[src/rtl/uart_tx_serializer.sv]
// uart_tx_serializer: byte-stream to UART TX line serializer.
// Frames are 8N1, LSB first, each bit held for DIV clock cycles. A byte is
// taken on a rising edge where vld_tx and rdy_tx are both high.
// Optional macro UART_TX_PARITY_EN inserts an even parity bit between the
// last data bit and the stop bit (8E1, 11*DIV-cycle frames).
module uart_tx_serializer #(
    parameter int unsigned DIV   = 868,
    parameter int unsigned CNT_W = 16
) (
    input  logic       clk,
    input  logic       rst,
    input  logic [7:0] d_tx,
    input  logic       vld_tx,
    output logic       rdy_tx,
    output logic       txd,
    output logic       busy
);

    typedef enum logic [2:0] {
        S_IDLE   = 3'd0,
        S_START  = 3'd1,
        S_DATA   = 3'd2,
        S_PARITY = 3'd3,
        S_STOP   = 3'd4
    } state_t;

    localparam logic [CNT_W-1:0] CNT_LAST = CNT_W'(DIV - 32'd1);

    state_t           state_q, state_d;
    logic [CNT_W-1:0] cnt_q, cnt_d;
    logic [2:0]       idx_q, idx_d;
    logic [7:0]       shift_q, shift_d;
    logic             txd_q, txd_d;
    logic             rdy_q, rdy_d;
    logic             par_q, par_d;

    logic bit_end_s;
    logic accept_s;
    logic after_data_s;

    assign bit_end_s = (cnt_q == CNT_LAST);
    assign accept_s  = vld_tx & rdy_q;

    // Level driven after the last data bit: parity when enabled, else stop.
`ifdef UART_TX_PARITY_EN
    assign after_data_s = par_q;
`else
    assign after_data_s = 1'b1;
`endif

    // State register and all datapath flops, with synchronous reset.
    always_ff @(posedge clk) begin
        if (rst) begin
            state_q <= S_IDLE;
            cnt_q   <= '0;
            idx_q   <= 3'd0;
            shift_q <= 8'h00;
            txd_q   <= 1'b1;
            rdy_q   <= 1'b1;
            par_q   <= 1'b0;
        end else begin
            state_q <= state_d;
            cnt_q   <= cnt_d;
            idx_q   <= idx_d;
            shift_q <= shift_d;
            txd_q   <= txd_d;
            rdy_q   <= rdy_d;
            par_q   <= par_d;
        end
    end

    // Next-state logic: advance one frame phase at each bit boundary.
    always_comb begin
        state_d = state_q;
        case (state_q)
            S_IDLE: begin
                if (accept_s) state_d = S_START;
                else          state_d = S_IDLE;
            end
            S_START: begin
                if (bit_end_s) state_d = S_DATA;
                else           state_d = S_START;
            end
            S_DATA: begin
                if (bit_end_s && (idx_q == 3'd7)) begin
`ifdef UART_TX_PARITY_EN
                    state_d = S_PARITY;
`else
                    state_d = S_STOP;
`endif
                end else begin
                    state_d = S_DATA;
                end
            end
`ifdef UART_TX_PARITY_EN
            S_PARITY: begin
                if (bit_end_s) state_d = S_STOP;
                else           state_d = S_PARITY;
            end
`endif
            S_STOP: begin
                if (bit_end_s) state_d = S_IDLE;
                else           state_d = S_STOP;
            end
            default: state_d = S_IDLE;
        endcase
    end

    // Output/datapath logic: next line level, flow control, counter, shifter.
    always_comb begin
        cnt_d   = cnt_q;
        idx_d   = idx_q;
        shift_d = shift_q;
        txd_d   = txd_q;
        rdy_d   = rdy_q;
        par_d   = par_q;
        case (state_q)
            S_IDLE: begin
                cnt_d = '0;
                idx_d = 3'd0;
                if (accept_s) begin
                    shift_d = d_tx;
                    par_d   = ^d_tx;
                    txd_d   = 1'b0;
                    rdy_d   = 1'b0;
                end else begin
                    txd_d = 1'b1;
                    rdy_d = 1'b1;
                end
            end
            S_START: begin
                if (bit_end_s) begin
                    cnt_d = '0;
                    idx_d = 3'd0;
                    txd_d = shift_q[0];
                end else begin
                    cnt_d = cnt_q + 1'b1;
                end
            end
            S_DATA: begin
                if (bit_end_s) begin
                    cnt_d   = '0;
                    idx_d   = idx_q + 3'd1;
                    shift_d = {1'b0, shift_q[7:1]};
                    if (idx_q == 3'd7) txd_d = after_data_s;
                    else               txd_d = shift_q[1];
                end else begin
                    cnt_d = cnt_q + 1'b1;
                end
            end
`ifdef UART_TX_PARITY_EN
            S_PARITY: begin
                if (bit_end_s) begin
                    cnt_d = '0;
                    txd_d = 1'b1;
                end else begin
                    cnt_d = cnt_q + 1'b1;
                end
            end
`endif
            S_STOP: begin
                if (bit_end_s) begin
                    cnt_d = '0;
                    txd_d = 1'b1;
                    rdy_d = 1'b1;
                end else begin
                    cnt_d = cnt_q + 1'b1;
                end
            end
            default: begin
                cnt_d = '0;
                idx_d = 3'd0;
                txd_d = 1'b1;
                rdy_d = 1'b1;
            end
        endcase
    end

    assign txd    = txd_q;
    assign rdy_tx = rdy_q;
    assign busy   = ~rdy_q;

endmodule

[config.mk]
export PLATFORM = ihp-sg13g2
export DESIGN_NAME = uart_tx_serializer
export DESIGN_NICKNAME = d
export VERILOG_FILES = /design/src/rtl/uart_tx_serializer.sv
export SDC_FILE = /design/constraint.sdc
export NUM_CORES = 1
export LEC_CHECK = 0
export BUFFER_PORTS_ARGS = -buffer_cell sg13g2_buf_2
export CORE_MARGIN = 24
export CORE_UTILIZATION = 30
export DETAILED_ROUTE_END_ITERATION = 16
export PLACE_DENSITY = 0.46
export SYNTH_ARGS = -nofsm -noshare
export SYNTH_HDL_FRONTEND = slang
export SYNTH_SLANG_ARGS = --single-unit
[constraint.sdc]
create_clock -name clk -period 1.2 [get_ports clk]
set_input_delay 0.12 -clock clk [delete_from_list [all_inputs] [get_ports clk]]
set_output_delay 0.12 -clock clk [all_outputs]
set_load 0.02 [all_outputs]
==> results.py, run 1 <==
metrics = {
    "setup_path": {
        "critical_path.top_delay_family": "simple AND/OR/NAND/NOR gates",
        "cp.arrival_ps": 1250,
        "cp_cell_sequence": "nor4_2 > nand4_1 > o21ai_1 > buf_1 > mux2_2",
        "start_kind": "flip-flop",
        "slowest_delay_ps": 190,
        "required_ps": 1310,
        "path_class": "flip-flop to flip-flop",
        "crit_buf_inv": 1,
        "cp-end-kind": "flip-flop",
        "critPathMaxFanout": 3,
        "cp_slowest_cell": "dfrbpq_1",
    },
    "layout": {
        "drive_gt1_frac": 0.140,
        "synthToLayoutAreaGrowth_pct": 21.0,
        "fill_cells": 730,
        "antennaDiodeCount": 0,
        "seq_area_mm2": 0.00157,
        "final_cell_mix": "tiehi (32), buf_1 (32), dfrbpq_1 (30), buf_2 (20), nor3_1 (19)",
        "multi_input_area_mm2": 0.00161,
        "layout.nets": 305,
    },
    "synth": {
        "synth_comb_area_leader": "simple AND/OR/NAND/NOR gates",
        "syn_inst": 209,
        "synth_cell_type_count": 32,
        "synth_warnings": 1,
        "synth_area_mm2": 0.00338,
        "synth_mux_area_frac": 0.0113,
        "synth_compound_area_frac": 0.125,
        "ys_seq_area_frac": 0.464,
        "synth-simple-area-share": 0.278,
        "synth_xor_area_frac": 0.0601,
        "ys_ff_latch": 32,
        "avgSynthCellArea_um2": 16.2,
    },
    "sta": {
        "period_needed_ps": 1140,
        "worst_slew_pin_slew_ps": 178,
        "setup_viol": 0,
        "skew_ps": 2.37,
        "maxSlewHeadroom": 0.929,
        "grt_setup_unrepaired": "yes",
        "period_share": 0.950,
        "maxSlewViolCount": 0,
        "max_freq_ghz": 0.878,
        "finalHoldViolations": 0,
        "drv_fanout": 0,
        "fin_ws_ps": 60.5,
        "hold_slack_ps": 99.5,
    },
    "placed_design": {
        "portBuffers": 13,
        "pre_cts_ws_ps": 21.7,
        "hpwl_mm": 4.92,
        "globalplace.congestion": 0.460,
    },
    "clock_tree": {
        "cts_hold_buf": 0,
        "cts_num_sinks": 32,
        "cts_tree": "built",
        "clk_latency_ps": 230,
        "h-tree-depth": 3,
        "cts.clk_slew.worst_paths_ps": 40,
        "cts_root_buffer": "buf_4",
        "numCtsBuffers": 9,
        "cts.path.max_buffers": 2,
    },
    "floorplanning": {
        "num_rows": 27,
        "io-pin-count": 14,
        "dieWidth_um": 154,
        "die_area_mm2": 0.0238,
        "fp.dieH_um": 154,
        "core_mm2": 0.0108,
        "initial_utilization": 0.312,
        "tap-cell-count": 0,
    },
    "power": {
        "power_leakage_nw": 427,
        "p_int_mw": 1.81,
        "comb_power_share": 0.069,
        "p_clk_frac": 0.243,
        "p_per_area_mw_per_mm2": 530,
        "seqPwrFrac": 0.688,
        "ir_worst_vdd_mv": 4.98,
        "switching_power_mw": 0.356,
        "p_sw_frac": 0.164,
    },
    "route": {
        "routed_wl_mm": 6.40,
        "dr_total_vias": 1671,
        "wire_per_inst_um": 21.9,
        "drcViolationCount": 0,
        "drtAntennaViolNets": 0,
        "drt-initial-drc-count": 108,
        "viasPerCell": 5.72,
        "dr.pass1.iters": 4,
    },
    "global_routing": {
        "grt_pass1_vias": 1755,
        "grt_max_degree": 9,
        "gr-usage-all-layers": 0.0401,
        "antenna_found_initial": 0,
        "grt_pass1_wl_mm": 10.5,
        "grt-ovfl-total": 0,
    },
    "run": {
        "cap_violations": 0,
    },
    "status": {
        "outcome": "finished clean",
    },
    "worst_hold_path": {
        "hold_class": "input port to flip-flop",
    },
}
-- registers in the layout (all words and copies together) (netlist names) --
register / count
idx_q: 3
cnt_q: 16
rdy_tx: 1
shift_q: 8
state_q: 3
txd: 1
-- repair_timing --
item | CTS | global route
setup buffers | 0 | 2
gates resized for setup | 0 | 15
endpoints found under the setup margin | 0 | 22
-- worst reg2reg max path, stage delays in order, from the launching register on --
cell,delay (ps)
dfrbpq_1,190
nor4_2,170
nand4_1,180
o21ai_1,190
buf_1,120
mux2_2,180
-- final timing paths --
check / slack [ps] / startpoint / cells past startpoint / endpoint
hold / removal: 100 / rst / 2 / rdy_tx$_SDFFE_PP1P_
setup reg to reg: 60 / cnt_q[14]$_SDFF_PP0_ / 5 / txd$_SDFFE_PP1P_
hold reg to reg: 300 / shift_q[2]$_SDFFE_PP0P_ / 2 / shift_q[1]$_SDFFE_PP0P_
setup / recovery: 60 / cnt_q[14]$_SDFF_PP0_ / 5 / txd$_SDFFE_PP1P_
-- power groups by stage --
stage / registers, mW / clock network, mW / logic, mW
6_report: 1.49 / 0.527 / 0.150
5_1_grt: 1.49 / 0.603 / 0.172
4_1_cts: 1.49 / 0.549 / 0.149
3_5_place_dp: 1.51 / 0 / 0.148
3_3_place_gp: 1.51 / 0 / 0.150
2_1_floorplan: 1.51 / 0 / 0.0945
-- synth_stat cells, drive strengths merged --
| master | number | area, um^2 |
|---|---|---|
| nor2b | 3 | 27.2 |
| a21o | 4 | 50.8 |
| and4 | 7 | 102 |
| a21oi | 4 | 36.3 |
| or3 | 2 | 25.4 |
| buf | 12 | 122 |
| tiehi | 1 | 7.26 |
| xor2 | 10 | 145 |
| nand2b | 6 | 54.4 |
| nand2 | 5 | 36.3 |
| and2 | 2 | 18.1 |
| xnor2 | 4 | 58.1 |
| nand4 | 8 | 87.1 |
| mux2 | 2 | 38.1 |
| o21ai | 17 | 154 |
| nor4 | 7 | 98.0 |
| a22oi | 2 | 21.7 |
| inv | 15 | 81.6 |
| or4 | 2 | 29.0 |
| nor3 | 19 | 172 |
| dfrbpq | 32 | 1570 |
| or2 | 2 | 18.1 |
| nand3 | 13 | 118 |
| nand3b | 1 | 12.7 |
| nor2 | 16 | 116 |
| a221oi | 11 | 160 |
| and3 | 2 | 25.4 |
-- cell type report --
type	count	area share
clock buffer	9	0.0319
inverter	15	0.0199
multi-input combinational	149	0.394
sequential	32	0.384
tie	32	0.0567
timing repair buffer	55	0.114
-- kinds of logic (layout without fill, tap and decap cells) --
| kind of cell | Yosys count | in the layout |
|---|---|---|
| mux | 2 | 2 |
| flops | 32 | 32 |
| other cells | 1 | 32 |
| simple gates | 95 | 95 |
| compound gates | 38 | 38 |
| buf+inv | 27 | 79 |
| xor+xnor | 14 | 14 |
-- routing by layer --
metal   up-vias  routed length [um]  GRT usage  part of all wire
Metal1      920                   -          -                 -
Metal2      742                3300     0.0979              0.52
Metal3        9                3040     0.0653              0.47
Metal4        0                  63   0.000767            0.0098
Metal5        -                   0          0                 0
-- metrics by stage --
stage          power (mW)  utilization  setup TNS [ps]  area (um^2)  instances
6_report             2.17        0.378               0         4090        292
4_1_cts              2.19        0.373               0         4040        290
5_1_grt              2.27        0.378           -82.3         4090        292
3_5_place_dp         1.66        0.361               0         3900        281
3_3_place_gp         1.66        0.361               0         3900        281
2_1_floorplan        1.60            -               0         3610        240
No activity file was read; power rests on OpenSTA's default activity.
==> run 2: changes to the inputs <==
- CORE_ASPECT_RATIO: not set -> 0.5
==> results.py, run 2 (synthesis gave the netlist of run 1 again) <==
metrics = {
    "sta": {
        "worst_slew_pin_slew_ps": 180,
        "max_freq_ghz": 0.888,
        "finalSetupTns_ps": 0,
        "maxSlewViolCount": 0,
        "fin_ws_ps": 73.5,
        "skew_ps": 1.63,
        "drv_fanout": 0,
        "hold_slack_ps": 164,
        "period_needed_ps": 1130,
        "setup_viol": 0,
        "finalHoldViolations": 0,
        "maxSlewHeadroom": 0.928,
        "period_share": 0.939,
    },
    "clock_tree": {
        "numCtsBuffers": 9,
        "cts_tree": "built",
        "cts_num_sinks": 32,
        "h-tree-depth": 3,
        "clk_latency_ps": 170,
        "cts_hold_buf": 0,
        "cts_root_buffer": "buf_8",
        "cts.clk_slew.worst_paths_ps": 30,
        "cts.path.max_buffers": 2,
    },
    "route": {
        "wire_per_inst_um": 22.8,
        "drcViolationCount": 0,
        "wl_metal2_mm": 3.12,
        "drt-initial-drc-count": 85,
        "route.metal3.wl_mm": 3.31,
        "viasPerCell": 5.93,
        "dr.pass1.iters": 4,
        "dr_total_vias": 1697,
        "routed_wl_mm": 6.51,
        "drtAntennaViolNets": 0,
        "routed-wl-metal4_um": 90,
        "highest_layer": "Metal4",
    },
    "floorplanning": {
        "io-pin-count": 14,
        "core_mm2": 0.0108,
        "die_area_mm2": 0.0244,
        "tap-cell-count": 0,
        "fp.dieH_um": 123,
        "num_rows": 19,
        "initial_utilization": 0.314,
        "dieWidth_um": 198,
    },
    "power": {
        "p_per_area_mw_per_mm2": 607,
        "power_leakage_nw": 429,
        "ir_worst_vdd_mv": 8.15,
    },
    "worst_hold_path": {
        "hold_class": "input port to flip-flop",
        "worstHoldStart": "d_tx[5]",
    },
    "placed_design": {
        "pre_cts_ws_ps": -10.8,
        "place_area_mm2": 0.00384,
        "globalplace.congestion": 0.482,
        "hpwl_mm": 4.99,
        "portBuffers": 13,
    },
    "setup_path": {
        "critPathMaxFanout": 7,
        "cp_cell_sequence": "nor4_2 > nand4_1 > buf_2 > buf_2 > or4_1 > a22oi_1",
        "r2r.worst_path.cells": 6,
        "start_kind": "flip-flop",
        "slowest_delay_ps": 220,
        "setup.worst_path.start": "cnt_q[3]$_SDFF_PP0_",
        "ff2ff_setup_slack_ps": 70,
        "reg2reg_from": "cnt_q[3]$_SDFF_PP0_",
        "timing.critical_path.to": "idx_q[1]$_SDFFE_PP0P_",
        "crit_buf_inv": 2,
        "path_class": "flip-flop to flip-flop",
        "cp.arrival_ps": 1170,
        "r2r-end": "idx_q[1]$_SDFFE_PP0P_",
        "cpMostUsedCell": "buf_2",
        "cp-end-kind": "flip-flop",
        "required_ps": 1240,
        "critical_path.top_delay_family": "simple AND/OR/NAND/NOR gates",
        "crit_cells": 6,
        "cp_slowest_cell": "or4_1",
    },
    "layout": {
        "layout.nets": 299,
        "top_register": "cnt_q",
        "multi_input_area_mm2": 0.00161,
        "drive_gt1_frac": 0.150,
        "reg.largest.list": "cnt_q (16), shift_q (8)",
        "fin_area_mm2": 0.00411,
        "antennaDiodeCount": 0,
        "fill_cells": 704,
        "seq_area_mm2": 0.00158,
        "final_cell_mix": "tiehi (32), buf_1 (28), dfrbpq_1 (24), buf_2 (20), nor3_1 (19)",
        "largest_reg_flops": 16,
        "mostFrequentLayoutCell": "tiehi",
        "synthToLayoutAreaGrowth_pct": 21.6,
    },
    "global_routing": {
        "antenna_found_initial": 0,
        "gr-usage-all-layers": 0.0386,
        "grt_pass1_vias": 1827,
        "grt-ovfl-total": 0,
        "grt_pass1_wl_mm": 10.7,
        "grt_max_degree": 9,
    },
    "status": {
        "outcome": "finished clean",
    },
    "run": {
        "cap_violations": 0,
    },
}
## run 2: area by class of cell
type	instances	area share
clock buffer	9	0.0516
timing repair buffer	49	0.0970
sequential	32	0.385
inverter	15	0.0199
tie	32	0.0565
multi-input combinational	149	0.390
## run 2: worst min path at each step
stage,cells past startpoint,end
after floorplan,2,shift_q[0]$_SDFFE_PP0P_
after global placement,2,shift_q[3]$_SDFFE_PP0P_
after detailed placement,2,shift_q[1]$_SDFFE_PP0P_
after CTS,3,shift_q[5]$_SDFFE_PP0P_
after global routing,3,shift_q[5]$_SDFFE_PP0P_
final,3,shift_q[5]$_SDFFE_PP0P_
## run 2: through the flow
step                      cells  total power [mW]   util
after floorplan             240              1.60      -
after global placement      274              1.65  0.357
after detailed placement    274              1.65  0.357
after CTS                   284              2.52  0.378
after global routing        286              2.61  0.382
final                       286              2.50  0.382
## run 2: power breakdown
| part | internal, mW | switching, mW | total (mW) |
|---|---|---|---|
| clock network | 0.549 | 0.302 | 0.851 |
| registers | 1.48 | 0.0167 | 1.50 |
| logic | 0.0588 | 0.0861 | 0.145 |
| total | 2.09 | 0.405 | 2.50 |
## run 2: repair_timing
action | in CTS | in global routing
endpoints found under the setup margin | 5 | 22
resized for setup | 0 | 17
setup buffers | 1 | 2
endpoints found under the hold margin | 0 | 0
pin swaps | 1 | 6
## run 2: metal layers
metal,track usage,vias to the layer above
Metal5,0,-
Metal4,0,0
Metal1,-,912
Metal3,0.0730,16
Metal2,0.0818,769
## run 2: worst reg2reg max path: stages, from the launching register on
cell and delay [ps]:
dfrbpq_2 190, nor4_2 160, nand4_1 130, buf_2 110
buf_2 110, or4_1 220, a22oi_1 90
